Note: the PDK is modified. The flow below ran on ASAP7 with modified .lib files, in which the cells' delays, pin capacitances and power were randomly rescaled. The results are therefore not those of the original ASAP7. The other PDK files (.lef, .gds, wire RC) are unchanged.

`src/rtl/xbar_rr_nxm_pkg.sv`:
```
// ---------------------------------------------------------------------------
// xbar_rr_nxm_pkg
// Shared router package: mesh port-index constants, the default flit width
// and a small round-robin helper used by the crossbar arbiters.
// ---------------------------------------------------------------------------
package xbar_rr_nxm_pkg;

    // Mesh router port indices, shared by every router block
    localparam int LOCAL = 0;
    localparam int NORTH = 1;
    localparam int EAST  = 2;
    localparam int SOUTH = 3;
    localparam int WEST  = 4;

    // Default flit width for the router datapath
    localparam int FLIT_WIDTH = 8;

    // Index following idx in a ring of n entries
    function automatic int rrNext(input int idx, input int n);
        return (idx + 1 >= n) ? 0 : idx + 1;
    endfunction

endpackage

```
`src/rtl/xbar_rr_nxm_arbiter.sv`:
```
// ---------------------------------------------------------------------------
// rr_arbiter
// Round-robin arbiter with a rotating priority pointer. The search for a
// requester starts at the pointer and wraps modulo N; the pointer moves to
// one past the winner, and only when the arbiter is enabled and somebody
// requested.
//
// Ports:
//   clk_i   in   1       clock, rising edge
//   rst_i   in   1       synchronous active-high reset (pointer -> 0)
//   en_i    in   1       arbitration enable; no grant when low
//   req_i   in   N       request vector
//   gnt_o   out  N       one-hot grant (combinational)
//   idx_o   out  IDX_W   binary index of the granted requester
// ---------------------------------------------------------------------------
module rr_arbiter
    import xbar_rr_nxm_pkg::*;
#(
    parameter  int N     = 5,
    localparam int IDX_W = (N > 1) ? $clog2(N) : 1
) (
    input  logic             clk_i,
    input  logic             rst_i,
    input  logic             en_i,
    input  logic [N-1:0]     req_i,
    output logic [N-1:0]     gnt_o,
    output logic [IDX_W-1:0] idx_o
);

    logic [IDX_W-1:0] ptr_q;
    logic [IDX_W-1:0] ptr_d;
    logic             found;
    int               cand;

    // Walk the requesters starting at the pointer, wrapping around the ring,
    // and grant the first one found. Nothing is granted while disabled so a
    // full output never steals a flit from its input.
    always_comb begin
        gnt_o = '0;
        idx_o = '0;
        found = 1'b0;
        cand  = 0;
        for (int k = 0; k < N; k++) begin
            cand = int'(ptr_q) + k;
            if (cand >= N) begin
                cand = cand - N;
            end
            if (en_i && !found && req_i[cand]) begin
                found       = 1'b1;
                gnt_o[cand] = 1'b1;
                idx_o       = IDX_W'(cand);
            end
        end
    end

    // The pointer advances past the winner only on an actual grant, so an
    // idle or blocked output keeps its place in the rotation.
    always_comb begin
        ptr_d = ptr_q;
        if (en_i && |req_i) begin
            ptr_d = IDX_W'(rrNext(int'(idx_o), N));
        end
    end

    // Pointer register with synchronous reset back to requester 0
    always_ff @(posedge clk_i) begin
        if (rst_i) begin
            ptr_q <= '0;
        end else begin
            ptr_q <= ptr_d;
        end
    end

endmodule

```
`src/rtl/xbar_rr_nxm.sv`:
```
// ---------------------------------------------------------------------------
// xbar_rr_nxm
// N-input, M-output crossbar for the mesh router datapath. Each output has
// its own round-robin arbiter and registered output stage, so several flits
// can cross per cycle. Flits carry their destination index; flits with an
// out-of-range destination are accepted, discarded and flagged on err_o.
//
// Ports:
//   clk_i       in   1                  clock, rising edge
//   rst_i       in   1                  synchronous active-high reset
//   in_data_i   in   IN_N*DATA_WIDTH    input flits, port i at slice i
//   in_dst_i    in   IN_N*DST_W         destination output index per input
//   in_vld_i    in   IN_N               input flit valid
//   in_rdy_o    out  IN_N               input flit accepted (combinational)
//   out_data_o  out  OUT_N*DATA_WIDTH   registered output flits
//   out_src_o   out  OUT_N*SRC_W        registered source input index
//   out_vld_o   out  OUT_N              output flit valid
//   out_rdy_i   in   OUT_N              downstream accepts output flit
//   err_o       out  1                  pulse: flit dropped, illegal dest
// ---------------------------------------------------------------------------
module xbar_rr_nxm
    import xbar_rr_nxm_pkg::*;
#(
    parameter  int DATA_WIDTH = FLIT_WIDTH,
    parameter  int IN_N       = 5,
    parameter  int OUT_N      = 5,
    localparam int DST_W      = $clog2(OUT_N),
    localparam int SRC_W      = $clog2(IN_N)
) (
    input  logic                        clk_i,
    input  logic                        rst_i,
    input  logic [IN_N*DATA_WIDTH-1:0]  in_data_i,
    input  logic [IN_N*DST_W-1:0]       in_dst_i,
    input  logic [IN_N-1:0]             in_vld_i,
    output logic [IN_N-1:0]             in_rdy_o,
    output logic [OUT_N*DATA_WIDTH-1:0] out_data_o,
    output logic [OUT_N*SRC_W-1:0]      out_src_o,
    output logic [OUT_N-1:0]            out_vld_o,
    input  logic [OUT_N-1:0]            out_rdy_i,
    output logic                        err_o
);

    logic [IN_N-1:0]       reqMat [OUT_N];
    logic [IN_N-1:0]       gntMat [OUT_N];
    logic [SRC_W-1:0]      gntIdx [OUT_N];
    logic [OUT_N-1:0]      canLoad;
    logic [IN_N-1:0]       columnReq;
    logic [IN_N-1:0]       columnGnt;
    logic [IN_N-1:0]       illegal;

    logic [DATA_WIDTH-1:0] outData_q [OUT_N];
    logic [DATA_WIDTH-1:0] outData_d [OUT_N];
    logic [SRC_W-1:0]      outSrc_q  [OUT_N];
    logic [SRC_W-1:0]      outSrc_d  [OUT_N];
    logic [OUT_N-1:0]      outVld_q;
    logic [OUT_N-1:0]      outVld_d;
    logic                  err_q;
    logic                  err_d;

    // Request matrix: row j collects every valid input addressed to output j.
    // An output can take a new flit when it is empty or being drained now.
    always_comb begin
        for (int j = 0; j < OUT_N; j++) begin
            reqMat[j] = '0;
            for (int i = 0; i < IN_N; i++) begin
                reqMat[j][i] = in_vld_i[i] &&
                               (in_dst_i[i*DST_W +: DST_W] == DST_W'(j));
            end
            canLoad[j] = !outVld_q[j] || out_rdy_i[j];
        end
    end

    // One arbiter per output; enabling it with canLoad keeps a blocked output
    // from granting and from moving its pointer.
    for (genvar j = 0; j < OUT_N; j++) begin : genArb
        rr_arbiter #(
            .N(IN_N)
        ) uArb (
            .clk_i (clk_i),
            .rst_i (rst_i),
            .en_i  (canLoad[j]),
            .req_i (reqMat[j]),
            .gnt_o (gntMat[j]),
            .idx_o (gntIdx[j])
        );
    end

    // Input side: a valid input that matches no output row has an illegal
    // destination and is swallowed immediately. Since each input addresses a
    // single output, OR-ing the grant columns gives its ready directly.
    always_comb begin
        columnReq = '0;
        columnGnt = '0;
        for (int j = 0; j < OUT_N; j++) begin
            columnReq = columnReq | reqMat[j];
            columnGnt = columnGnt | gntMat[j];
        end
        illegal  = in_vld_i & ~columnReq;
        in_rdy_o = (rst_i) ? '0 : (illegal | columnGnt);
    end

    // Output stage next state: a grant loads the winner's flit and source;
    // otherwise a drained flit clears valid while data and source hold.
    always_comb begin
        err_d = |illegal;
        for (int j = 0; j < OUT_N; j++) begin
            outData_d[j] = outData_q[j];
            outSrc_d[j]  = outSrc_q[j];
            outVld_d[j]  = outVld_q[j] && !out_rdy_i[j];
            if (|gntMat[j]) begin
                outData_d[j] = in_data_i[int'(gntIdx[j])*DATA_WIDTH +: DATA_WIDTH];
                outSrc_d[j]  = gntIdx[j];
                outVld_d[j]  = 1'b1;
            end
        end
    end

    // Output registers and error flag, all cleared by reset
    always_ff @(posedge clk_i) begin
        if (rst_i) begin
            for (int j = 0; j < OUT_N; j++) begin
                outData_q[j] <= '0;
                outSrc_q[j]  <= '0;
            end
            outVld_q <= '0;
            err_q    <= 1'b0;
        end else begin
            for (int j = 0; j < OUT_N; j++) begin
                outData_q[j] <= outData_d[j];
                outSrc_q[j]  <= outSrc_d[j];
            end
            outVld_q <= outVld_d;
            err_q    <= err_d;
        end
    end

    // Flatten the per-output registers onto the packed ports
    always_comb begin
        for (int j = 0; j < OUT_N; j++) begin
            out_data_o[j*DATA_WIDTH +: DATA_WIDTH] = outData_q[j];
            out_src_o[j*SRC_W +: SRC_W]            = outSrc_q[j];
        end
        out_vld_o = outVld_q;
        err_o     = err_q;
    end

endmodule

```
`config.mk`:
```
export PLATFORM = asap7
export DESIGN_NAME = xbar_rr_nxm
export DESIGN_NICKNAME = d
export VERILOG_FILES = /design/src/rtl/xbar_rr_nxm_pkg.sv /design/src/rtl/xbar_rr_nxm_arbiter.sv /design/src/rtl/xbar_rr_nxm.sv
export SDC_FILE = /design/constraint.sdc
export NUM_CORES = 1
export LEC_CHECK = 0
export BC_NLDM_LIB_FILES = /design/modified/asap7sc7p5t_AO_RVT_FF_nldm_211120.lib /design/modified/asap7sc7p5t_INVBUF_RVT_FF_nldm_220122.lib /design/modified/asap7sc7p5t_OA_RVT_FF_nldm_211120.lib /design/modified/asap7sc7p5t_SIMPLE_RVT_FF_nldm_211120.lib /design/modified/asap7sc7p5t_SEQ_RVT_FF_nldm_220123.lib
export BUFFER_PORTS_ARGS = -buffer_cell BUFx2_ASAP7_75t_R
export CORE_ASPECT_RATIO = 1.1
export CORE_UTILIZATION = 55
export CORNER = BC
export DETAILED_ROUTE_END_ITERATION = 10
export PLACE_DENSITY_LB_ADDON = 0.15
export RECOVER_POWER = 50
export SYNTH_ARGS = -nofsm -noshare
export SYNTH_HDL_FRONTEND = slang
export SYNTH_SLANG_ARGS = --single-unit
export TNS_END_PERCENT = 10
```
`constraint.sdc`:
```
# times in ps, capacitances in fF
create_clock -name clk_i -period 1050 [get_ports clk_i]
set_clock_uncertainty 15 [all_clocks]
set_input_delay 210 -clock clk_i [delete_from_list [all_inputs] [get_ports clk_i]]
set_output_delay 210 -clock clk_i [all_outputs]
set_load 1 [all_outputs]
```
`asap7_excerpts/config.mk`:
```
# Excerpt of asap7/config.mk
# A value set with ?= is a default, which the design's own settings replace.
export DONT_USE_CELLS          = *x1p*_ASAP7* *xp*_ASAP7*
export DONT_USE_CELLS          += SDF* ICG*
export IO_PLACER_H             ?= M4
export IO_PLACER_V             ?= M5
export MIN_ROUTING_LAYER       ?= M2
export MIN_CLK_ROUTING_LAYER   ?= M4
export MAX_ROUTING_LAYER       ?= M7
```
`asap7_excerpts/tech.lef`:
```
# Excerpt of asap7/lef/asap7_tech_1x_201209.lef
LAYER M2
  TYPE ROUTING ;
  DIRECTION HORIZONTAL ;
  WIDTH 0.018 ;
  PITCH 0.045 0.036 ;
END M2
LAYER M3
  TYPE ROUTING ;
  DIRECTION VERTICAL ;
  PITCH 0.036 ;
  WIDTH 0.018 ;
END M3
LAYER M4
  TYPE ROUTING ;
  DIRECTION HORIZONTAL ;
  PITCH 0.048 ;
  WIDTH 0.024 ;
END M4
LAYER M5
  TYPE ROUTING ;
  DIRECTION VERTICAL ;
  PITCH 0.048 ;
  WIDTH 0.024 ;
END M5
LAYER M6
  TYPE ROUTING ;
  DIRECTION HORIZONTAL ;
  PITCH 0.064 ;
  WIDTH 0.032 ;
END M6
LAYER M7
  TYPE ROUTING ;
  DIRECTION VERTICAL ;
  PITCH 0.064 ;
  WIDTH 0.032 ;
  TYPE ROUTING ;
  DIRECTION VERTICAL ;
END M7
# Excerpt of asap7/lef/asap7sc7p5t_28_R_1x_220121a.lef
SITE asap7sc7p5t
  CLASS CORE ;
  SIZE 0.054 BY 0.270 ;
END asap7sc7p5t
```
`asap7_excerpts/setRC.tcl`:
```
# Excerpt of asap7/setRC.tcl
# kohm/um and fF/um, for estimates until the routed wires are extracted.
set_layer_rc -layer M2 -resistance 4.62311E-02 -capacitance 1.84542E-01
set_layer_rc -layer M3 -resistance 3.63251E-02 -capacitance 1.53955E-01
set_layer_rc -layer M4 -resistance 2.03083E-02 -capacitance 1.89434E-01
set_layer_rc -layer M5 -resistance 1.93005E-02 -capacitance 1.71593E-01
set_layer_rc -layer M6 -resistance 1.18619E-02 -capacitance 1.76146E-01
set_layer_rc -layer M7 -resistance 1.25311E-02 -capacitance 1.47030E-01
set_wire_rc -signal -resistance 3.23151E-02 -capacitance 1.73323E-01
set_wire_rc -clock -resistance 5.13971E-02 -capacitance 1.44549E-01
```
`asap7_excerpts/modified/cells.lib`:
```
/* modified .lib (not the original values) */
/* Excerpt of the modified library that the flow read. It holds, for a selection of cell families,
   the type with the most total area after synthesis of the first run. It also covers part of the
   worst setup path after synthesis of the first run. Some of that path's arcs have their delay
   table, with only the index points near the path's slews and loads. Of an arc's conditions, only
   those that set its delay on the path are kept. The other tables are samples, cut to their first
   index points. All files have the units and conditions of the first. Other cells, attributes and
   tables are omitted. */
/* /design/modified/asap7sc7p5t_AO_RVT_FF_nldm_211120.lib (modified) */
library (asap7sc7p5t_AO_RVT_FF_nldm_211120) {
  delay_model : table_lookup;
  capacitive_load_unit (1,ff);
  leakage_power_unit : "1pW";
  time_unit : "1ps";
  voltage_unit : "1V";
  input_threshold_pct_fall : 50;
  input_threshold_pct_rise : 50;
  nom_voltage : 0.77;
  output_threshold_pct_fall : 50;
  output_threshold_pct_rise : 50;
  slew_lower_threshold_pct_fall : 10;
  slew_lower_threshold_pct_rise : 10;
  slew_upper_threshold_pct_fall : 90;
  slew_upper_threshold_pct_rise : 90;
  lu_table_template (delay_template_7x7_x1) {
    variable_1 : input_net_transition;
    variable_2 : total_output_net_capacitance;
  }
  power_lut_template (power_template_7x7_x1) {
    variable_1 : input_transition_time;
    variable_2 : total_output_net_capacitance;
  }
  cell (AO21x1_ASAP7_75t_R) {
    area : 0.08748;
    leakage_power () {
      value : 50.0292;
    }
    pin (Y) {
      direction : output;
      function : "(A1 * A2) + (B)";
      internal_power () {
        related_pin : "B";
        when : "(!A1 * !A2)";
        rise_power (power_template_7x7_x1) {
          index_1 ("5, 10");
          index_2 ("0.72, 1.44, 2.88");
          values ( \
            "0.19681, 0.206068, 0.214098", \
            "0.18736, 0.194978, 0.203289" \
          );
        }
      }
    }
    pin (A1) {
      direction : input;
      capacitance : 0.421605;
    }
    pin (A2) {
      direction : input;
      capacitance : 0.431238;
    }
    pin (B) {
      direction : input;
      capacitance : 0.431435;
    }
  }
  cell (AO32x1_ASAP7_75t_R) {
    area : 0.11664;
    pin (Y) {
      direction : output;
      function : "(A1 * A2 * A3) + (B1 * B2)";
      timing () {
        related_pin : "B1";
        timing_sense : positive_unate;
        timing_type : combinational;
        when : "(A1 * A2 * !A3 * B2)";
        cell_fall (delay_template_7x7_x1) {
          index_1 ("5, 10, 20");
          index_2 ("0.72, 1.44");
          values ( \
            "19.0009, 21.2665", \
            "20.2143, 22.5042", \
            "23.0908, 25.378" \
          );
        }
      }
    }
    pin (A1) {
      direction : input;
      capacitance : 0.378034;
    }
    pin (A2) {
      direction : input;
      capacitance : 0.319421;
    }
    pin (A3) {
      direction : input;
      capacitance : 0.351865;
    }
    pin (B1) {
      direction : input;
      capacitance : 0.330418;
    }
    pin (B2) {
      direction : input;
      capacitance : 0.301301;
    }
  }
}
/* /design/modified/asap7sc7p5t_INVBUF_RVT_FF_nldm_220122.lib (modified) */
library (asap7sc7p5t_INVBUF_RVT_FF_nldm_211120) {
  lu_table_template (delay_template_7x7_x1) {
    variable_1 : input_net_transition;
    variable_2 : total_output_net_capacitance;
  }
  cell (BUFx2_ASAP7_75t_R) {
    area : 0.0729;
    leakage_power () {
      value : 83.4995;
    }
    pin (Y) {
      direction : output;
      function : "A";
      timing () {
        related_pin : "A";
        timing_sense : positive_unate;
        timing_type : combinational;
        cell_fall (delay_template_7x7_x1) {
          index_1 ("5, 10, 20");
          index_2 ("2.88, 5.76");
          values ( \
            "16.0737, 20.0036", \
            "17.7625, 21.6622", \
            "20.9908, 24.8933" \
          );
        }
      }
    }
    pin (A) {
      direction : input;
      capacitance : 0.386618;
    }
  }
  cell (INVx1_ASAP7_75t_R) {
    area : 0.04374;
    leakage_power () {
      value : 30.3331;
    }
    pin (Y) {
      direction : output;
      function : "!A";
      timing () {
        related_pin : "A";
        timing_sense : negative_unate;
        timing_type : combinational;
        cell_rise (delay_template_7x7_x1) {
          index_1 ("5, 10");
          index_2 ("0.72, 1.44");
          values ( \
            "4.58177, 6.32393", \
            "5.88563, 7.80744" \
          );
        }
      }
    }
    pin (A) {
      direction : input;
      capacitance : 0.629019;
    }
  }
}
/* /design/modified/asap7sc7p5t_OA_RVT_FF_nldm_211120.lib (modified) */
library (asap7sc7p5t_OA_RVT_FF_nldm_211120) {
  lu_table_template (delay_template_7x7_x1) {
    variable_1 : input_net_transition;
    variable_2 : total_output_net_capacitance;
  }
  cell (OA21x2_ASAP7_75t_R) {
    area : 0.10206;
    leakage_power () {
      value : 114.841;
    }
    pin (Y) {
      direction : output;
      function : "(A1 * B) + (A2 * B)";
      timing () {
        related_pin : "A2";
        timing_sense : positive_unate;
        timing_type : combinational;
        cell_fall (delay_template_7x7_x1) {
          index_1 ("5, 10");
          index_2 ("1.44, 2.88");
          values ( \
            "12.4992, 14.3381", \
            "13.533, 15.3342" \
          );
        }
      }
    }
    pin (A1) {
      direction : input;
      capacitance : 0.426666;
    }
    pin (A2) {
      direction : input;
      capacitance : 0.447458;
    }
    pin (B) {
      direction : input;
      capacitance : 0.439061;
    }
  }
}
/* /design/modified/asap7sc7p5t_SIMPLE_RVT_FF_nldm_211120.lib (modified) */
library (asap7sc7p5t_SIMPLE_RVT_FF_nldm_250407) {
  lu_table_template (delay_template_7x7) {
    variable_1 : input_net_transition;
    variable_2 : total_output_net_capacitance;
  }
  power_lut_template (power_template_7x7) {
    variable_1 : input_transition_time;
    variable_2 : total_output_net_capacitance;
  }
  cell (AND2x2_ASAP7_75t_R) {
    area : 0.08748;
    cell_leakage_power : 49.3503;
    leakage_power () {
      value : 49.3503;
    }
    pin (Y) {
      direction : output;
      function : "(A * B)";
    }
    pin (A) {
      direction : input;
      capacitance : 0.446766;
    }
    pin (B) {
      direction : input;
      capacitance : 0.455839;
    }
  }
  cell (AND3x1_ASAP7_75t_R) {
    area : 0.08748;
    pin (Y) {
      direction : output;
      function : "(A * B * C)";
      timing () {
        related_pin : "A";
        timing_sense : positive_unate;
        timing_type : combinational;
        cell_fall (delay_template_7x7) {
          index_1 ("10, 20");
          index_2 ("1.44, 2.88");
          values ( \
            "15.5756, 19.5363", \
            "18.3766, 22.405" \
          );
        }
      }
    }
    pin (A) {
      direction : input;
      capacitance : 0.516124;
    }
    pin (B) {
      direction : input;
      capacitance : 0.483833;
    }
    pin (C) {
      direction : input;
      capacitance : 0.509879;
    }
  }
  cell (MAJx2_ASAP7_75t_R) {
    area : 0.13122;
    cell_leakage_power : 70.163;
    leakage_power () {
      value : 70.163;
    }
    pin (Y) {
      direction : output;
      function : "(A * B) + (A * C) + (B * C)";
      timing () {
        related_pin : "A";
        timing_sense : positive_unate;
        timing_type : combinational;
        cell_rise (delay_template_7x7) {
          index_1 ("5, 10");
          index_2 ("1.44, 2.88, 5.76");
          values ( \
            "14.5688, 16.8228, 20.6788", \
            "15.835, 18.0856, 21.9321" \
          );
        }
      }
    }
    pin (A) {
      direction : input;
      capacitance : 0.587479;
    }
    pin (B) {
      direction : input;
      capacitance : 1.11312;
    }
    pin (C) {
      direction : input;
      capacitance : 0.958583;
    }
  }
  cell (NAND2x1_ASAP7_75t_R) {
    area : 0.08748;
    cell_leakage_power : 53.3066;
    leakage_power () {
      value : 53.3066;
    }
    pin (Y) {
      direction : output;
      function : "(!A) + (!B)";
      timing () {
        related_pin : "A";
        timing_sense : negative_unate;
        timing_type : combinational;
        cell_rise (delay_template_7x7) {
          index_1 ("5, 10");
          index_2 ("0.72, 1.44");
          values ( \
            "8.45288, 10.6353", \
            "10.2394, 12.4349" \
          );
        }
      }
      internal_power () {
        related_pin : "B";
        rise_power (power_template_7x7) {
          index_1 ("5, 10");
          index_2 ("0.72, 1.44, 2.88");
          values ( \
            "0.31079, 0.339794, 0.366332", \
            "0.283459, 0.308623, 0.337892" \
          );
        }
      }
    }
    pin (A) {
      direction : input;
      capacitance : 0.830815;
    }
    pin (B) {
      direction : input;
      capacitance : 0.832023;
    }
  }
  cell (NOR2x1_ASAP7_75t_R) {
    area : 0.08748;
    cell_leakage_power : 25.2301;
    leakage_power () {
      value : 25.2301;
    }
    pin (Y) {
      direction : output;
      function : "(!A * !B)";
      timing () {
        related_pin : "A";
        timing_sense : negative_unate;
        timing_type : combinational;
        cell_rise (delay_template_7x7) {
          index_1 ("5, 10, 20");
          index_2 ("0.72, 1.44, 2.88");
          values ( \
            "4.73646, 6.05516, 8.63438", \
            "5.58723, 6.94802, 9.54015", \
            "6.68329, 8.30574, 11.186" \
          );
        }
      }
    }
    pin (A) {
      direction : input;
      capacitance : 0.91513;
    }
    pin (B) {
      direction : input;
      capacitance : 0.92752;
    }
  }
  cell (OR3x1_ASAP7_75t_R) {
    area : 0.08748;
    cell_leakage_power : 51.6928;
    leakage_power () {
      value : 51.6928;
    }
    pin (Y) {
      direction : output;
      function : "(A) + (B) + (C)";
    }
    pin (A) {
      direction : input;
      capacitance : 0.503345;
    }
    pin (B) {
      direction : input;
      capacitance : 0.472154;
    }
    pin (C) {
      direction : input;
      capacitance : 0.497626;
    }
  }
  cell (OR5x1_ASAP7_75t_R) {
    area : 0.11664;
    pin (Y) {
      direction : output;
      function : "(A) + (B) + (C) + (D) + (E)";
      timing () {
        related_pin : "D";
        timing_sense : positive_unate;
        timing_type : combinational;
        cell_fall (delay_template_7x7) {
          index_1 ("5, 10, 20, 40");
          index_2 ("0.72, 1.44");
          values ( \
            "23.8819, 26.3265", \
            "24.6006, 27.0466", \
            "25.8736, 28.3195", \
            "28.0219, 30.4901" \
          );
        }
      }
    }
    pin (A) {
      direction : input;
      capacitance : 0.436852;
    }
    pin (B) {
      direction : input;
      capacitance : 0.402308;
    }
    pin (C) {
      direction : input;
      capacitance : 0.400765;
    }
    pin (D) {
      direction : input;
      capacitance : 0.401078;
    }
    pin (E) {
      direction : input;
      capacitance : 0.43247;
    }
  }
  cell (XNOR2x2_ASAP7_75t_R) {
    area : 0.16038;
    cell_leakage_power : 80.2698;
    leakage_power () {
      value : 80.2698;
    }
    pin (Y) {
      direction : output;
      function : "(A * B) + (!A * !B)";
      timing () {
        related_pin : "A";
        timing_sense : non_unate;
        timing_type : combinational;
        cell_rise (delay_template_7x7) {
          index_1 ("5, 10, 20");
          index_2 ("1.44, 2.88, 5.76");
          values ( \
            "23.4309, 25.9931, 30.5931", \
            "24.7365, 27.3048, 31.9001", \
            "27.0216, 29.5866, 34.1938" \
          );
        }
      }
    }
    pin (A) {
      direction : input;
      capacitance : 1.04977;
    }
    pin (B) {
      direction : input;
      capacitance : 0.98391;
    }
  }
}
/* /design/modified/asap7sc7p5t_SEQ_RVT_FF_nldm_220123.lib (modified) */
library (asap7sc7p5t_SEQ_RVT_FF_nldm_220123) {
  lu_table_template (delay_template_7x7) {
    variable_1 : input_net_transition;
    variable_2 : total_output_net_capacitance;
  }
  power_lut_template (passive_power_template_7x1) {
    variable_1 : input_transition_time;
  }
  cell (DFFHQNx1_ASAP7_75t_R) {
    area : 0.2916;
    leakage_power () {
      value : 94.9397;
    }
    pin (QN) {
      direction : output;
      function : "IQN";
      timing () {
        related_pin : "CLK";
        timing_sense : non_unate;
        timing_type : rising_edge;
        cell_rise (delay_template_7x7) {
          index_1 ("5, 10, 20");
          index_2 ("0.72, 1.44, 2.88");
          values ( \
            "41.181, 45.2452, 51.8901", \
            "43.0999, 47.1155, 53.7681", \
            "46.2279, 50.2945, 56.9383" \
          );
        }
      }
    }
    pin (CLK) {
      direction : input;
      capacitance : 0.51157;
      internal_power () {
        when : "(!D * !QN)";
        fall_power (passive_power_template_7x1) {
          index_1 ("5, 10");
          values ( \
            "1.06571, 1.05711" \
          );
        }
      }
    }
    pin (D) {
      direction : input;
      capacitance : 0.608923;
    }
    ff (IQN,IQNN) {
      clocked_on : "CLK";
      next_state : "!D";
    }
  }
}
```
(results with the modified .lib)
The excerpt's cells in the synthesized netlist of the first run
Cells by type: DFFHQNx1 (number 76, area 22.162 um2); AO21x1 (number 112, area 9.798 um2); NAND2x1 (number 104, area 9.098 um2); AND2x2 (number 100, area 8.748 um2); OA21x2 (number 74, area 7.552 um2); AND3x1 (number 76, area 6.648 um2); OR3x1 (number 74, area 6.474 um2); AO32x1 (number 55, area 6.415 um2); NOR2x1 (number 65, area 5.686 um2); INVx1 (number 117, area 5.118 um2); BUFx2 (number 65, area 4.738 um2); OR5x1 (number 12, area 1.400 um2); XNOR2x2 (number 7, area 1.123 um2); MAJx2 (number 3, area 0.394 um2); other types (37) (number 430, area 54.646 um2); total (number 1370, area 149.999 um2).

Slew, load and delay along the worst setup path after synthesis of the first run
OpenSTA, ideal clock, no wires.

Path type: input to output. Arrival at the input port: 210.0 ps.

Arcs: BUFx3 (timing arc A -> Y, edge in and out fall -> fall, input slew 0.0 ps, output load 4.32 fF, arc delay 13.9 ps, output arrival 223.9 ps); OR2x2 (timing arc B -> Y, edge in and out fall -> fall, input slew 10.8 ps, output load 0.73 fF, arc delay 12.9 ps, output arrival 236.8 ps); BUFx4f (timing arc A -> Y, edge in and out fall -> fall, input slew 4.8 ps, output load 4.08 fF, arc delay 14.1 ps, output arrival 250.9 ps); OR3x1 (timing arc C -> Y, edge in and out fall -> fall, input slew 8.7 ps, output load 3.13 fF, arc delay 21.4 ps, output arrival 272.4 ps); AO32x1 (timing arc A2 -> Y, edge in and out fall -> fall, input slew 15.5 ps, output load 1.70 fF, arc delay 24.0 ps, output arrival 296.4 ps); OR3x1 (timing arc A -> Y, edge in and out fall -> fall, input slew 12.4 ps, output load 1.93 fF, arc delay 18.4 ps, output arrival 314.8 ps); AND3x1 (timing arc A -> Y, edge in and out fall -> fall, input slew 11.1 ps, output load 1.57 fF, arc delay 16.2 ps, output arrival 331.1 ps); AND2x2 (timing arc A -> Y, edge in and out fall -> fall, input slew 11.4 ps, output load 0.76 fF, arc delay 18.0 ps, output arrival 349.0 ps); AO32x1 (timing arc B1 -> Y, edge in and out fall -> fall, input slew 6.4 ps, output load 0.39 fF, arc delay 18.3 ps, output arrival 367.3 ps); AO221x1 (timing arc B1 -> Y, edge in and out fall -> fall, input slew 6.7 ps, output load 0.39 fF, arc delay 16.9 ps, output arrival 384.2 ps); BUFx2 (timing arc A -> Y, edge in and out fall -> fall, input slew 6.8 ps, output load 3.14 fF, arc delay 17.0 ps, output arrival 401.3 ps); BUFx2 (timing arc A -> Y, edge in and out fall -> fall, input slew 11.4 ps, output load 4.57 fF, arc delay 20.5 ps, output arrival 421.8 ps); OR5x1 (timing arc D -> Y, edge in and out fall -> fall, input slew 14.9 ps, output load 0.45 fF, arc delay 24.3 ps, output arrival 446.1 ps); OA21x2 (timing arc A2 -> Y, edge in and out fall -> fall, input slew 7.6 ps, output load 1.00 fF, arc delay 12.5 ps, output arrival 458.6 ps).

Arrival: 458.6 ps. Data required time: 825.0 ps. Path slack: 366.4 ps.

(results with the modified .lib)
==> flow_summary.rst, run 1 <==
.. list-table::
   :header-rows: 1

   * - Metric
     - Value
   * - Final period utilization
     - 74.0%
   * - Core region area
     - 267 sq um
   * - Maximum number of pins on one net before global-route repair
     - 45
   * - Util after Layout
     - 58.1%
   * - Top-level port count
     - around 130
   * - RSZ-0062 raised after global routing
     - no
   * - Highest-utilization routing layer at the global route stage
     - M2
   * - WL final
     - 4270 um
   * - Post-synth cell types
     - 51
   * - Wl on M2
     - 1490 um
   * - Worst Setup Slack, final
     - 273 ps
   * - Antenna diodes
     - 0
   * - Number of input and output port buffers inserted
     - 132
   * - Delay-heaviest family, CP
     - simple AND/OR/NAND/NOR gates
   * - M4 Resource Use GR
     - 3.08%
   * - CTS sink cnt
     - 76
   * - Placer Congestion
     - 0.617
   * - DIE WIDTH
     - around 18 um
   * - Final critical delay including setup and external delays
     - between 700 and 800 ps
   * - Number of failing setup endpoints in the final timing report
     - 0
   * - Worst setup EP type
     - primary output
   * - Clock buffer count from CTS
     - 9
   * - Hold Crit Class
     - reg -> reg
   * - Cell area after technology mapping
     - 150 sq um
   * - Kind of critical path
     - in -> out
   * - Clock latency reported for the late side of the worst-skew pair
     - 49 ps
   * - Type of origin of the critical path
     - input port
   * - Syn Nets
     - roughly 1.4k
   * - Detailed-routed wire length on M4
     - 558 um
   * - CP max stage delay
     - 52 ps
   * - Standard-cell row count
     - 63
   * - Post-DR wirelength/cell
     - 2.78 um
   * - Average instance area after synthesis
     - ~0.11 sq um
   * - Post-Synthesis Cells
     - 1370
   * - Cell Int Power
     - 0.00129 W
   * - Global-route wire length before repair
     - 6460 um
   * - # Max-Cap Violations
     - 0
   * - Switching power summed over all nets
     - between 0.0006 and 0.0007 W
   * - Total number of H-tree levels
     - 3
   * - Via/cell ratio
     - 9.13
   * - Die Outline Area
     - 343 sq um
   * - Primary FF master, synth
     - DFFHQNx1
   * - TNS Setup
     - 0 ps
   * - Worst Hold Path Cells
     - 2
   * - Hold_buf cts
     - 0
   * - Number of vias in the routed layout
     - 14.0k
   * - Cell chain of the critical path
     - BUFx2 -> INVx1 -> AND4x1 -> AND2x2 -> AOI22x1 -> AO32x1 -> AND5x1 -> AOI21x1 -> NAND2x1 -> NAND2x1 -> AND5x1 -> NOR2x1 -> BUFx2
   * - Number of buffers on the longest clock path
     - 2
   * - Clk slew on worst S/H paths
     - 19 ps
   * - Slew of the pin with the lowest slew margin
     - 182 ps
   * - Post-CTS setup-driven buffer insertion count
     - 0
   * - Wire length on M3
     - 2080 um
   * - Pins over their slew limit
     - 0
   * - Drt initial violations
     - 494
   * - Combinational fraction of design power
     - 77.3%
   * - Total of warnings raised by yosys
     - 3
   * - Maximum fanout count along the critical path
     - 20
   * - Count of cell instances traversed by the critical path
     - 13
   * - Residual antenna-violating net count after detailed routing
     - 0
   * - Starting density of the core
     - a little under three fifths
   * - Clock power frac
     - 6.3%
   * - Overall track demand over capacity in global routing
     - 14.5%
   * - Critical path required time
     - about 830 ps
   * - Number of detailed-routing iterations run before antenna repair
     - 4
   * - Worst-case reg-to-reg path depth
     - 10
   * - PostCTS Resize Cnt
     - 0
   * - DRC errors left
     - 0
   * - Number of global-route vias before repair
     - approximately 12k
   * - Part of the power in registers
     - 16.4%
   * - Fraction of M2 tracks used by global routing
     - 33.6%
   * - TritonCTS clock tree
     - built
   * - Data arrival time of the critical path
     - 552 ps
   * - Placed Cells
     - 1517
   * - Area Growth Syn to Fin
     - 3.46%
   * - Post-layout net count
     - ~1.5k
   * - Buf/Inv on CP
     - 3
   * - Switching power share of the total
     - 35.0%
   * - Overall power of the completed layout
     - 0.00199 W
   * - Number of hold violations in the final report
     - 0
   * - M3 capacity usage during global routing
     - 30.1%
   * - Worst relative slew slack
     - 43.0%
   * - Library cell used as clock root buffer
     - BUFx4
   * - CP max stage cell
     - NAND2x1
   * - Share of post-route cells with drive strength above 1
     - 31.3%
   * - Power density over cell area
     - 12800 nW/um^2
   * - Die H
     - 19.3 um
   * - Asr flop ratio synth
     - 0%
   * - Leakage power
     - roughly 72 nW
   * - Maximum ir drop on the vdd rail
     - 5.73 mV
   * - Count of state elements after synthesis
     - 76
   * - Minimum setup slack after placement
     - 289 ps
   * - Sequential fraction of the synthesis area
     - 14.8%
   * - Final global-route overflow total
     - 0
   * - Run status
     - finished clean
   * - Maximum achievable frequency
     - 1290 MHz
   * - Fin cells
     - 1533
   * - Detailed Place HPWL
     - 3270 um
==> worst paths after layout <==
kind,slack [ps],endpoint,startpoint
setup / recovery,273,in_rdy_o[1],in_dst_i[5]
setup reg to reg,576,outData_q[0][32]$_SDFFE_PP0P_,genArb[4].uArb.ptr_q[2]$_SDFFE_PP0P_
hold reg to reg,30,outData_q[0][9]$_SDFFE_PP0P_,outData_q[0][9]$_SDFFE_PP0P_
hold / removal,30,outData_q[0][9]$_SDFFE_PP0P_,outData_q[0][9]$_SDFFE_PP0P_
==> cell type report <==
cell class / count / area, sq um
Fill cell: 1559 / 112
Clock inverter: 3 / 0.219
Sequential cell: 76 / 22.2
Timing Repair Buffer: 133 / 9.70
Tap cell: 126 / 3.67
Clock buffer: 13 / 1.82
Inverter: 124 / 5.55
Multi-Input combinational cell: 1058 / 112
==> logic make-up after synthesis <==
| group | count (synthesis) | share of synthesized area (%) |
|---|---|---|
| XOR/XNOR | 11 | 1.19 |
| flip-flops | 76 | 14.8 |
| buffers and inverters | 236 | 10.5 |
| AND/OR/NAND/NOR | 607 | 38.5 |
| AO/OA/AOI/OAI | 437 | 34.8 |
| adder cells (fa/ha/maj) | 3 | 0.262 |
==> tightest hold or removal path: stages (launching register included) <==
cell and delay [ps]:
DFFHQNx1 46, OR3x1 10, AOI21x1 6
==> power groups by stage <==
stage	clock network [W]	registers (W)	logic [W]
finish	0.000126	0.000326	0.00153
global route	0.000129	0.000329	0.00158
CTS	0.000126	0.000325	0.00152
detailed placement	0	0.000332	0.00152
global placement	0	0.000332	0.00151
floorplan	0	0.000297	0.00150
==> sequential cells by signal, indices dropped and copies added (netlist names) <==
| name | count |
|---|---|
| outSrc_q | 15 |
| err_o | 1 |
| out_vld_o | 5 |
| genArb.uArb.ptr_q | 15 |
| outData_q | 40 |
==> stage by stage <==
step	cell area, sq um	hold WS [ps]
floorplan	150	28.8
global placement	153	29.9
detailed placement	153	29.8
CTS	155	30.4
global route	155	32.1
finish	155	30.4
==> per-layer routing <==
layer	vias up	share of wire, %
M1	5136	-
M4	143	13
M3	1270	49
M7	-	0.23
M2	7428	35
M5	10	2.9
M6	6	0.047
==> Yosys cell counts (all sizes together), types with 14 or more instances <==
| library cell | instances | share of area, % |
|---|---|---|
| AOI21 | 51 | 4.0 |
| OA211 | 29 | 2.3 |
| BUF | 112 | 6.8 |
| AO221 | 17 | 1.7 |
| OA21 | 74 | 5.0 |
| AO32 | 55 | 4.3 |
| AND2 | 105 | 6.3 |
| OR2 | 25 | 1.5 |
| NOR3 | 18 | 2.1 |
| OR3 | 75 | 4.4 |
| NOR2 | 65 | 3.8 |
| AO21 | 112 | 6.5 |
| INV | 124 | 3.7 |
| AND4 | 59 | 4.0 |
| OR4 | 48 | 3.3 |
| OAI21 | 14 | 1.1 |
| AOI211 | 18 | 2.1 |
| DFFHQN | 76 | 15 |
| AND3 | 78 | 4.6 |
| NAND2 | 104 | 6.1 |
==> cell usage in the layout (no fill, tap or decap), types with 7 or more instances in the layout <==
| cell | count |
|---|---|
| OR3x1 | 75 |
| OA211x2 | 29 |
| OR2x2 | 25 |
| AOI221x1 | 12 |
| AOI21x1 | 51 |
| AND2x2 | 100 |
| AO221x1 | 16 |
| OAI21x1 | 14 |
| AOI211x1 | 18 |
| OA21x2 | 74 |
| OAI22x1 | 7 |
| INVx1 | 119 |
| BUFx4 | 9 |
| AO32x1 | 55 |
| NAND2x1 | 104 |
| AND3x1 | 76 |
| OA222x2 | 7 |
| OR4x1 | 48 |
| AO22x1 | 10 |
| DFFHQNx1 | 76 |
| AND4x1 | 57 |
| XNOR2x2 | 7 |
| BUFx2 | 133 |
| AND5x1 | 13 |
| NOR2x1 | 65 |
| AO21x1 | 112 |
| OR5x1 | 12 |
| NOR3x1 | 16 |
No activity file was read; power rests on OpenSTA's default activity.
==> run 2, diff against run 1 <==
--- a/config.mk
+++ b/config.mk
@@ -5,6 +5,7 @@
 export SDC_FILE = /design/constraint.sdc
 export NUM_CORES = 1
 export LEC_CHECK = 0
+export ABC_AREA = 1
 export BC_NLDM_LIB_FILES = /design/modified/asap7sc7p5t_AO_RVT_FF_nldm_211120.lib /design/modified/asap7sc7p5t_INVBUF_RVT_FF_nldm_220122.lib /design/modified/asap7sc7p5t_OA_RVT_FF_nldm_211120.lib /design/modified/asap7sc7p5t_SIMPLE_RVT_FF_nldm_211120.lib /design/modified/asap7sc7p5t_SEQ_RVT_FF_nldm_220123.lib
 export BUFFER_PORTS_ARGS = -buffer_cell BUFx2_ASAP7_75t_R
 export CORE_ASPECT_RATIO = 1.1
==> constraint.sdc (replaced) <==
# times in ps, capacitances in fF
create_clock -name clk_i -period 780 [get_ports clk_i]
set_clock_uncertainty 15 [all_clocks]
set_input_delay 156 -clock clk_i [delete_from_list [all_inputs] [get_ports clk_i]]
set_output_delay 156 -clock clk_i [all_outputs]
set_load 1 [all_outputs]
(results with the modified .lib)
==> run 2 against run 1 <==
Flip-flop and latch count did not move. Critical path depth rose by 3. Die area rose by 12%. Worst setup slack got worse by 160 ps. Count of clock-buffer cells in the layout fell by 2. Hold slack got worse by 0.096 ps. Area after synthesis rose by 13%. Global-route usage fell by 1.1 points. Sequential share of layout area fell by 2.0 points. Non-clock buffer count did not move. Largest cell class unchanged. Final cell count rose by 23%.
==> flow_summary.rst, run 2 <==
.. list-table::
   :header-rows: 1

   * - Metric
     - Value
   * - Hold Crit Class
     - reg -> reg
   * - Commonest non-fill, non-tap cells in the layout
     - NOR2x1, INVx1, OAI21x1
   * - # Max-Cap Violations
     - 0
   * - Most frequently used cell type in the post-synthesis netlist
     - NOR2x1
   * - Die Outline Area
     - 384 sq um
   * - TritonCTS clock tree
     - built
   * - Number of failing setup endpoints in the final timing report
     - 0
   * - Overall track demand over capacity in global routing
     - 13.4%
   * - Area Growth Syn to Fin
     - 5.66%
   * - Share of post-route cells with drive strength above 1
     - 15.4%
   * - Worst relative slew slack
     - roughly three fifths
   * - Placer Congestion
     - between 0.6 and 0.7
   * - Synth top cells by count
     - NOR2x1, INVx1, OAI21x1
   * - Util after Layout
     - between 50% and 60%
   * - Post-CTS setup-driven buffer insertion count
     - 0
   * - Post-Synthesis Cells
     - 1662
   * - Leading post-synthesis cells by cell area
     - NOR2x1, OAI21x1, DFFHQNx1
   * - Post-synth cell types
     - 36
   * - Total number of H-tree levels
     - 3
   * - TNS Setup
     - 0 ps
   * - M4 Resource Use GR
     - 2.49%
   * - Via/cell ratio
     - approximately 7.1
   * - Clk slew on worst S/H paths
     - 22 ps
   * - Number of detailed-routing iterations run before antenna repair
     - 4
   * - Cell area after technology mapping
     - approximately 170 sq um
   * - RSZ-0062 raised after global routing
     - no
   * - Fraction of M2 tracks used by global routing
     - 30.8%
   * - WL final
     - 4150 um
   * - Primary FF master, synth
     - DFFHQNx1
   * - Post-DR wirelength/cell
     - 2.20 um
   * - Pins over their slew limit
     - 0
   * - Number of hold violations in the final report
     - 0
   * - Number of input and output port buffers inserted
     - 132
   * - Clock latency reported for the late side of the worst-skew pair
     - roughly 50 ps
   * - Minimum setup slack after placement
     - between 100 and 150 ps
   * - Residual antenna-violating net count after detailed routing
     - 0
   * - Final critical delay including setup and external delays
     - 667 ps
   * - Number of global-route vias before repair
     - 12.5k
   * - Type of origin of the critical path
     - input port
   * - Drt initial violations
     - between 200 and 250
   * - DIE WIDTH
     - between 15 and 20 um
   * - Clock buffer count from CTS
     - 9
   * - Worst setup EP type
     - primary output
   * - Worst Setup Slack, final
     - between 100 and 150 ps
   * - Standard-cell row count
     - 68
   * - Asr flop ratio synth
     - 0%
   * - Maximum number of pins on one net before global-route repair
     - 41
   * - Critical path required time
     - 609 ps
   * - Maximum achievable frequency
     - 1500 MHz
   * - Run status
     - finished clean
   * - Commonest non-fill, non-tap cell in the layout
     - NOR2x1
   * - M3 capacity usage during global routing
     - 28.4%
   * - Post-layout net count
     - 1812
   * - Post-synth top area cell
     - NOR2x1
   * - Top-level port count
     - 133
   * - Core region area
     - 307 sq um
   * - Final global-route overflow total
     - 0
   * - Syn Nets
     - 1729
   * - Flip-flop count of the largest register after layout
     - 40
   * - Number of vias in the routed layout
     - 13.4k
   * - Wire length on M3
     - between 2000 and 2500 um
   * - Area share of the largest cell type after synthesis
     - about a quarter
   * - Wl on M2
     - approximately 1600 um
   * - Registers with the highest flip-flop counts
     - outData_q (40), genArb.uArb.ptr_q (15), outSrc_q (15)
   * - DRC errors left
     - 0
   * - Layout fillers
     - 1868
   * - Maximum fanout count along the critical path
     - 21
   * - Reg with most FFs
     - outData_q
   * - Hold_buf cts
     - 0
   * - PostCTS Resize Cnt
     - 0
   * - Sequential fraction of the synthesis area
     - about an eighth
   * - Library cell used as clock root buffer
     - BUFx4
   * - Kind of critical path
     - in -> out
   * - Die H
     - 20.4 um
   * - Final period utilization
     - between 80% and 90%
   * - Average instance area after synthesis
     - about 0.1 sq um
   * - Antenna diodes
     - 0
   * - Global-route wire length before repair
     - 6450 um
   * - Detailed-routed wire length on M4
     - 376 um
   * - Starting density of the core
     - between 50% and 60%
   * - Count of state elements after synthesis
     - between 70 and 80
   * - Slew of the pin with the lowest slew margin
     - 126 ps
   * - Highest-utilization routing layer at the global route stage
     - M2
   * - CTS sink cnt
     - 76
   * - Detailed Place HPWL
     - between 3000 and 4000 um
   * - Number of buffers on the longest clock path
     - 2
   * - Total of warnings raised by yosys
     - 3
   * - Data arrival time of the critical path
     - a little under 500 ps
[run 2: logic make-up after synthesis]
| logic type | after synthesis | share of synthesized area (%) |
|---|---|---|
| buffers and inverters | 402 | 12.5 |
| and+or+nand+nor | 742 | 44.3 |
| AOI/OAI and AO/OA | 440 | 30.0 |
| xor gates and xnor gates | 2 | 0.189 |
| DFF | 76 | 13.0 |
[run 2: per-layer routing]
layer | share of wire, % | vias up
M3 | 51 | 677
M1 | - | 5369
M2 | 37 | 7266
M5 | 2.9 | 0
M7 | 0 | -
M4 | 9.1 | 114
M6 | 0 | 0
[run 2: worst paths after layout]
check                                             from                             to  slack (ps)  cells after the start
hold / removal            outSrc_q[0][14]$_SDFFE_PP0P_   outSrc_q[0][14]$_SDFFE_PP0P_          30                      1
setup reg to reg  genArb[2].uArb.ptr_q[0]$_SDFFE_PP0P_  outData_q[0][20]$_SDFFE_PP0P_         334                     17
setup / recovery                          in_dst_i[12]                    in_rdy_o[1]         113                     16
hold reg to reg           outSrc_q[0][14]$_SDFFE_PP0P_   outSrc_q[0][14]$_SDFFE_PP0P_          30                      1
[run 2: final cells by class]
| type | instances | area (sq um) | share of cell area (%) |
|---|---|---|---|
| repair buffers | 133 | 9.77 | 5.43 |
| clock inverters | 5 | 0.423 | 0.235 |
| well taps | 136 | 3.97 | 2.21 |
| multi-input cells | 1184 | 126 | 70.3 |
| flip-flops and latches | 76 | 22.2 | 12.3 |
| clock buffers | 11 | 1.36 | 0.754 |
| inverters | 341 | 15.6 | 8.70 |
[run 2: stage by stage]
stage / instances / area [sq um] / hold WS, ps
after floorplan: 1662 / 170 / 27.2
after global placement: 1870 / 178 / 29.5
after detailed placement: 1870 / 178 / 29.5
after CTS: 1886 / 180 / 30.1
after global routing: 1886 / 180 / 32.4
final: 1886 / 180 / 30.3
[run 2: worst max-delay path, cell delays in order]
cell and delay (ps):
BUFx2 16, NOR2x1 10, AND3x1 28, NAND2x1 22, OAI21x1 12, NOR2x1 9, NAND2x1 11, NOR2x1 11
NAND2x2 12, OAI21x1 38, NOR2x1 59, INVx1 27, NAND2x1 17, AND2x2 23, AOI21x1 9, BUFx2 19
Power of run 2 is left out: the tool's default activity adds up to more than one toggle a clock period on the data nets, which glitch-free logic cannot reach.
==> run 3, diff against run 2 <==
--- a/config.mk
+++ b/config.mk
@@ -11,6 +11,7 @@
 export CORE_ASPECT_RATIO = 1.1
 export CORE_UTILIZATION = 55
 export CORNER = BC
+export CTS_BUF_LIST = BUFx16f_ASAP7_75t_R
 export DETAILED_ROUTE_END_ITERATION = 10
 export PLACE_DENSITY_LB_ADDON = 0.15
 export RECOVER_POWER = 50
(results with the modified .lib)
==> run 3 against run 2 <==
Final area rose by 1.1%. Maximum frequency up 0.22%. Via count is 0.77% higher. Sequential share of layout area down 0.13 points. Critical path depth did not move. Register-to-register slack better by 4 ps. First-iteration DRC count rose by 0.98%. Core utilization increased by 0.62 points. Count of clock-buffer cells in the layout fell by 1. Routed wire length is essentially flat. Non-clock buffer count is the same. Critical path type unchanged. Highest routed layer unchanged.
==> flow_summary.rst, run 3 (synthesized netlist as in run 2, its figures left out) <==
.. list-table::
   :header-rows: 1

   * - Metric
     - Value
   * - Core region area
     - 307 sq um
   * - Residual antenna-violating net count after detailed routing
     - 0
   * - Commonest non-fill, non-tap cell in the layout
     - NOR2x1
   * - Share of post-route cells with drive strength above 1
     - ~15%
   * - Worst Setup Slack, final
     - 114 ps
   * - Hold_buf cts
     - 0
   * - TritonCTS clock tree
     - built
   * - Post-DR wirelength/cell
     - 2.20 um
   * - Via/cell ratio
     - 7.17
   * - Number of hold violations in the final report
     - 0
   * - Number of buffers on the longest clock path
     - 2
   * - WL final
     - a little over 4000 um
   * - CTS sink cnt
     - 76
   * - TNS Setup
     - 0 ps
   * - Drt initial violations
     - 206
   * - Worst Hold Path Cells
     - 1
   * - Slew of the pin with the lowest slew margin
     - 125 ps
   * - Library cell used as clock root buffer
     - BUFx16f
   * - Final global-route overflow total
     - 0
   * - Detailed-routed wire length on M4
     - 366 um
   * - Minimum setup slack among reg-to-reg paths
     - 338 ps
   * - Registers with the highest flip-flop counts
     - outData_q (40), genArb.uArb.ptr_q (15), outSrc_q (15)
   * - Commonest non-fill, non-tap cells in the layout
     - NOR2x1, INVx1, OAI21x1
   * - Number of input and output port buffers inserted
     - between 100 and 150
   * - Number of detailed-routing iterations run before antenna repair
     - 3
   * - DRC errors left
     - 0
   * - CP max stage cell
     - NOR2x1
   * - Clk slew on worst S/H paths
     - around 10 ps
   * - Area after detailed placement
     - approximately 180 sq um
   * - Cell chain of the critical path
     - BUFx2 -> NOR2x1 -> AND3x1 -> NAND2x1 -> OAI21x1 -> NOR2x1 -> NAND2x1 -> NOR2x1 -> NAND2x2 -> OAI21x1 -> NOR2x1 -> INVx1 -> NAND2x1 -> AND2x2 -> AOI21x1 -> BUFx2
   * - Number of global-route vias before repair
     - 12.5k
   * - Wl on M2
     - 1560 um
   * - Data arrival time of the critical path
     - 495 ps
   * - Worst setup EP type
     - primary output
   * - Flip-flop count of the largest register after layout
     - 40
   * - Final period utilization
     - 85.3%
   * - Clock buffer count from CTS
     - 9
   * - Pins over their slew limit
     - 0
   * - PostCTS Resize Cnt
     - 0
   * - Starting density of the core
     - 55.4%
   * - Post-layout net count
     - about 1.8k
   * - Antenna diodes
     - 0
   * - Placer Congestion
     - ~0.64
   * - Number of vias in the routed layout
     - 13.5k
   * - Overall track demand over capacity in global routing
     - 13.4%
   * - Hold Crit Class
     - reg -> reg
   * - Die Outline Area
     - roughly 380 sq um
   * - CP max stage delay
     - 59 ps
   * - Worst-case reg-to-reg path depth
     - 17
   * - Detailed Place HPWL
     - 3480 um
   * - Worst relative slew slack
     - 60.8%
   * - Area Growth Syn to Fin
     - 6.77%
   * - # Max-Cap Violations
     - 0
   * - DIE WIDTH
     - 18.8 um
   * - Clock latency reported for the late side of the worst-skew pair
     - 37 ps
   * - Type of origin of the critical path
     - input port
   * - Post-CTS setup-driven buffer insertion count
     - 0
   * - Timing startpoint of the critical path
     - in_dst_i[12]
   * - Standard-cell row count
     - 68
   * - Minimum setup slack after placement
     - 123 ps
   * - Top-level port count
     - 133
   * - Maximum fanout count along the critical path
     - 21
   * - Run status
     - finished clean
   * - Final std cell area, no fill
     - 182 sq um
   * - Final critical delay including setup and external delays
     - 666 ps
   * - Most numerous cell on the critical path
     - NOR2x1
   * - Reg with most FFs
     - outData_q
   * - Die H
     - 20.4 um
   * - Global-route wire length before repair
     - about 6500 um
   * - Hold-critical path endpoint
     - outSrc_q[0][14]$_SDFFE_PP0P_
   * - Number of failing setup endpoints in the final timing report
     - 0
   * - RSZ-0062 raised after global routing
     - no
   * - Maximum number of pins on one net before global-route repair
     - 41
   * - Worst r2r src
     - genArb[2].uArb.ptr_q[0]$_SDFFE_PP0P_
   * - Maximum achievable frequency
     - 1500 MHz
   * - Total number of H-tree levels
     - 3
   * - Wire length on M3
     - ~2100 um
   * - Capturing point of the worst reg2reg path
     - outData_q[0][18]$_SDFFE_PP0P_
   * - Hold_sp
     - outSrc_q[0][14]$_SDFFE_PP0P_
   * - Kind of critical path
     - in -> out
   * - Critical path required time
     - 609 ps
## run 3: cell count changes in the layout (fill, tap and decap cells not counted)
cell	change
BUFx16f	+9
BUFx4	-9
BUFx5	-1
INVx1	+1
## run 3: per-layer routing
layer	track usage (%)	part of all wire [%]
M5	2.94	2.9
M3	28.5	51
M7	0	0
M4	2.64	8.8
M2	30.8	38
M6	0	0
## run 3: worst max path at each step
stage	depth (start not counted)	end	slack, ps
floorplan	15	in_rdy_o[3]	240
global placement	16	in_rdy_o[1]	132
detailed placement	16	in_rdy_o[1]	123
CTS	16	in_rdy_o[1]	122
global route	16	in_rdy_o[1]	105
finish	16	in_rdy_o[1]	114
## run 3: through the flow
step | instances | hold WS [ps] | util, %
floorplan | 1662 | 27.2 | -
global placement | 1870 | 29.5 | 58.0
detailed placement | 1870 | 29.5 | 58.0
CTS | 1886 | 30.0 | 59.2
global route | 1886 | 32.1 | 59.1
finish | 1886 | 30.1 | 59.1
## run 3: critical path, delay by kind of cell
| kind | cells | cell delay [ps] |
|---|---|---|
| and+or+nand+nor | 10 | 202 |
| buffers and inverters | 3 | 62 |
| AOI/OAI and AO/OA | 3 | 60 |
## run 3: final cells by class
class | instances | area [sq um]
clock inverter | 6 | 0.467
clock buffer | 10 | 3.21
fill | 1863 | 126
timing repair buffer | 133 | 9.77
tap | 136 | 3.97
sequential | 76 | 22.2
inverter | 341 | 15.6
multi-input combinational | 1184 | 126
Power of run 3 is left out for the same reason.
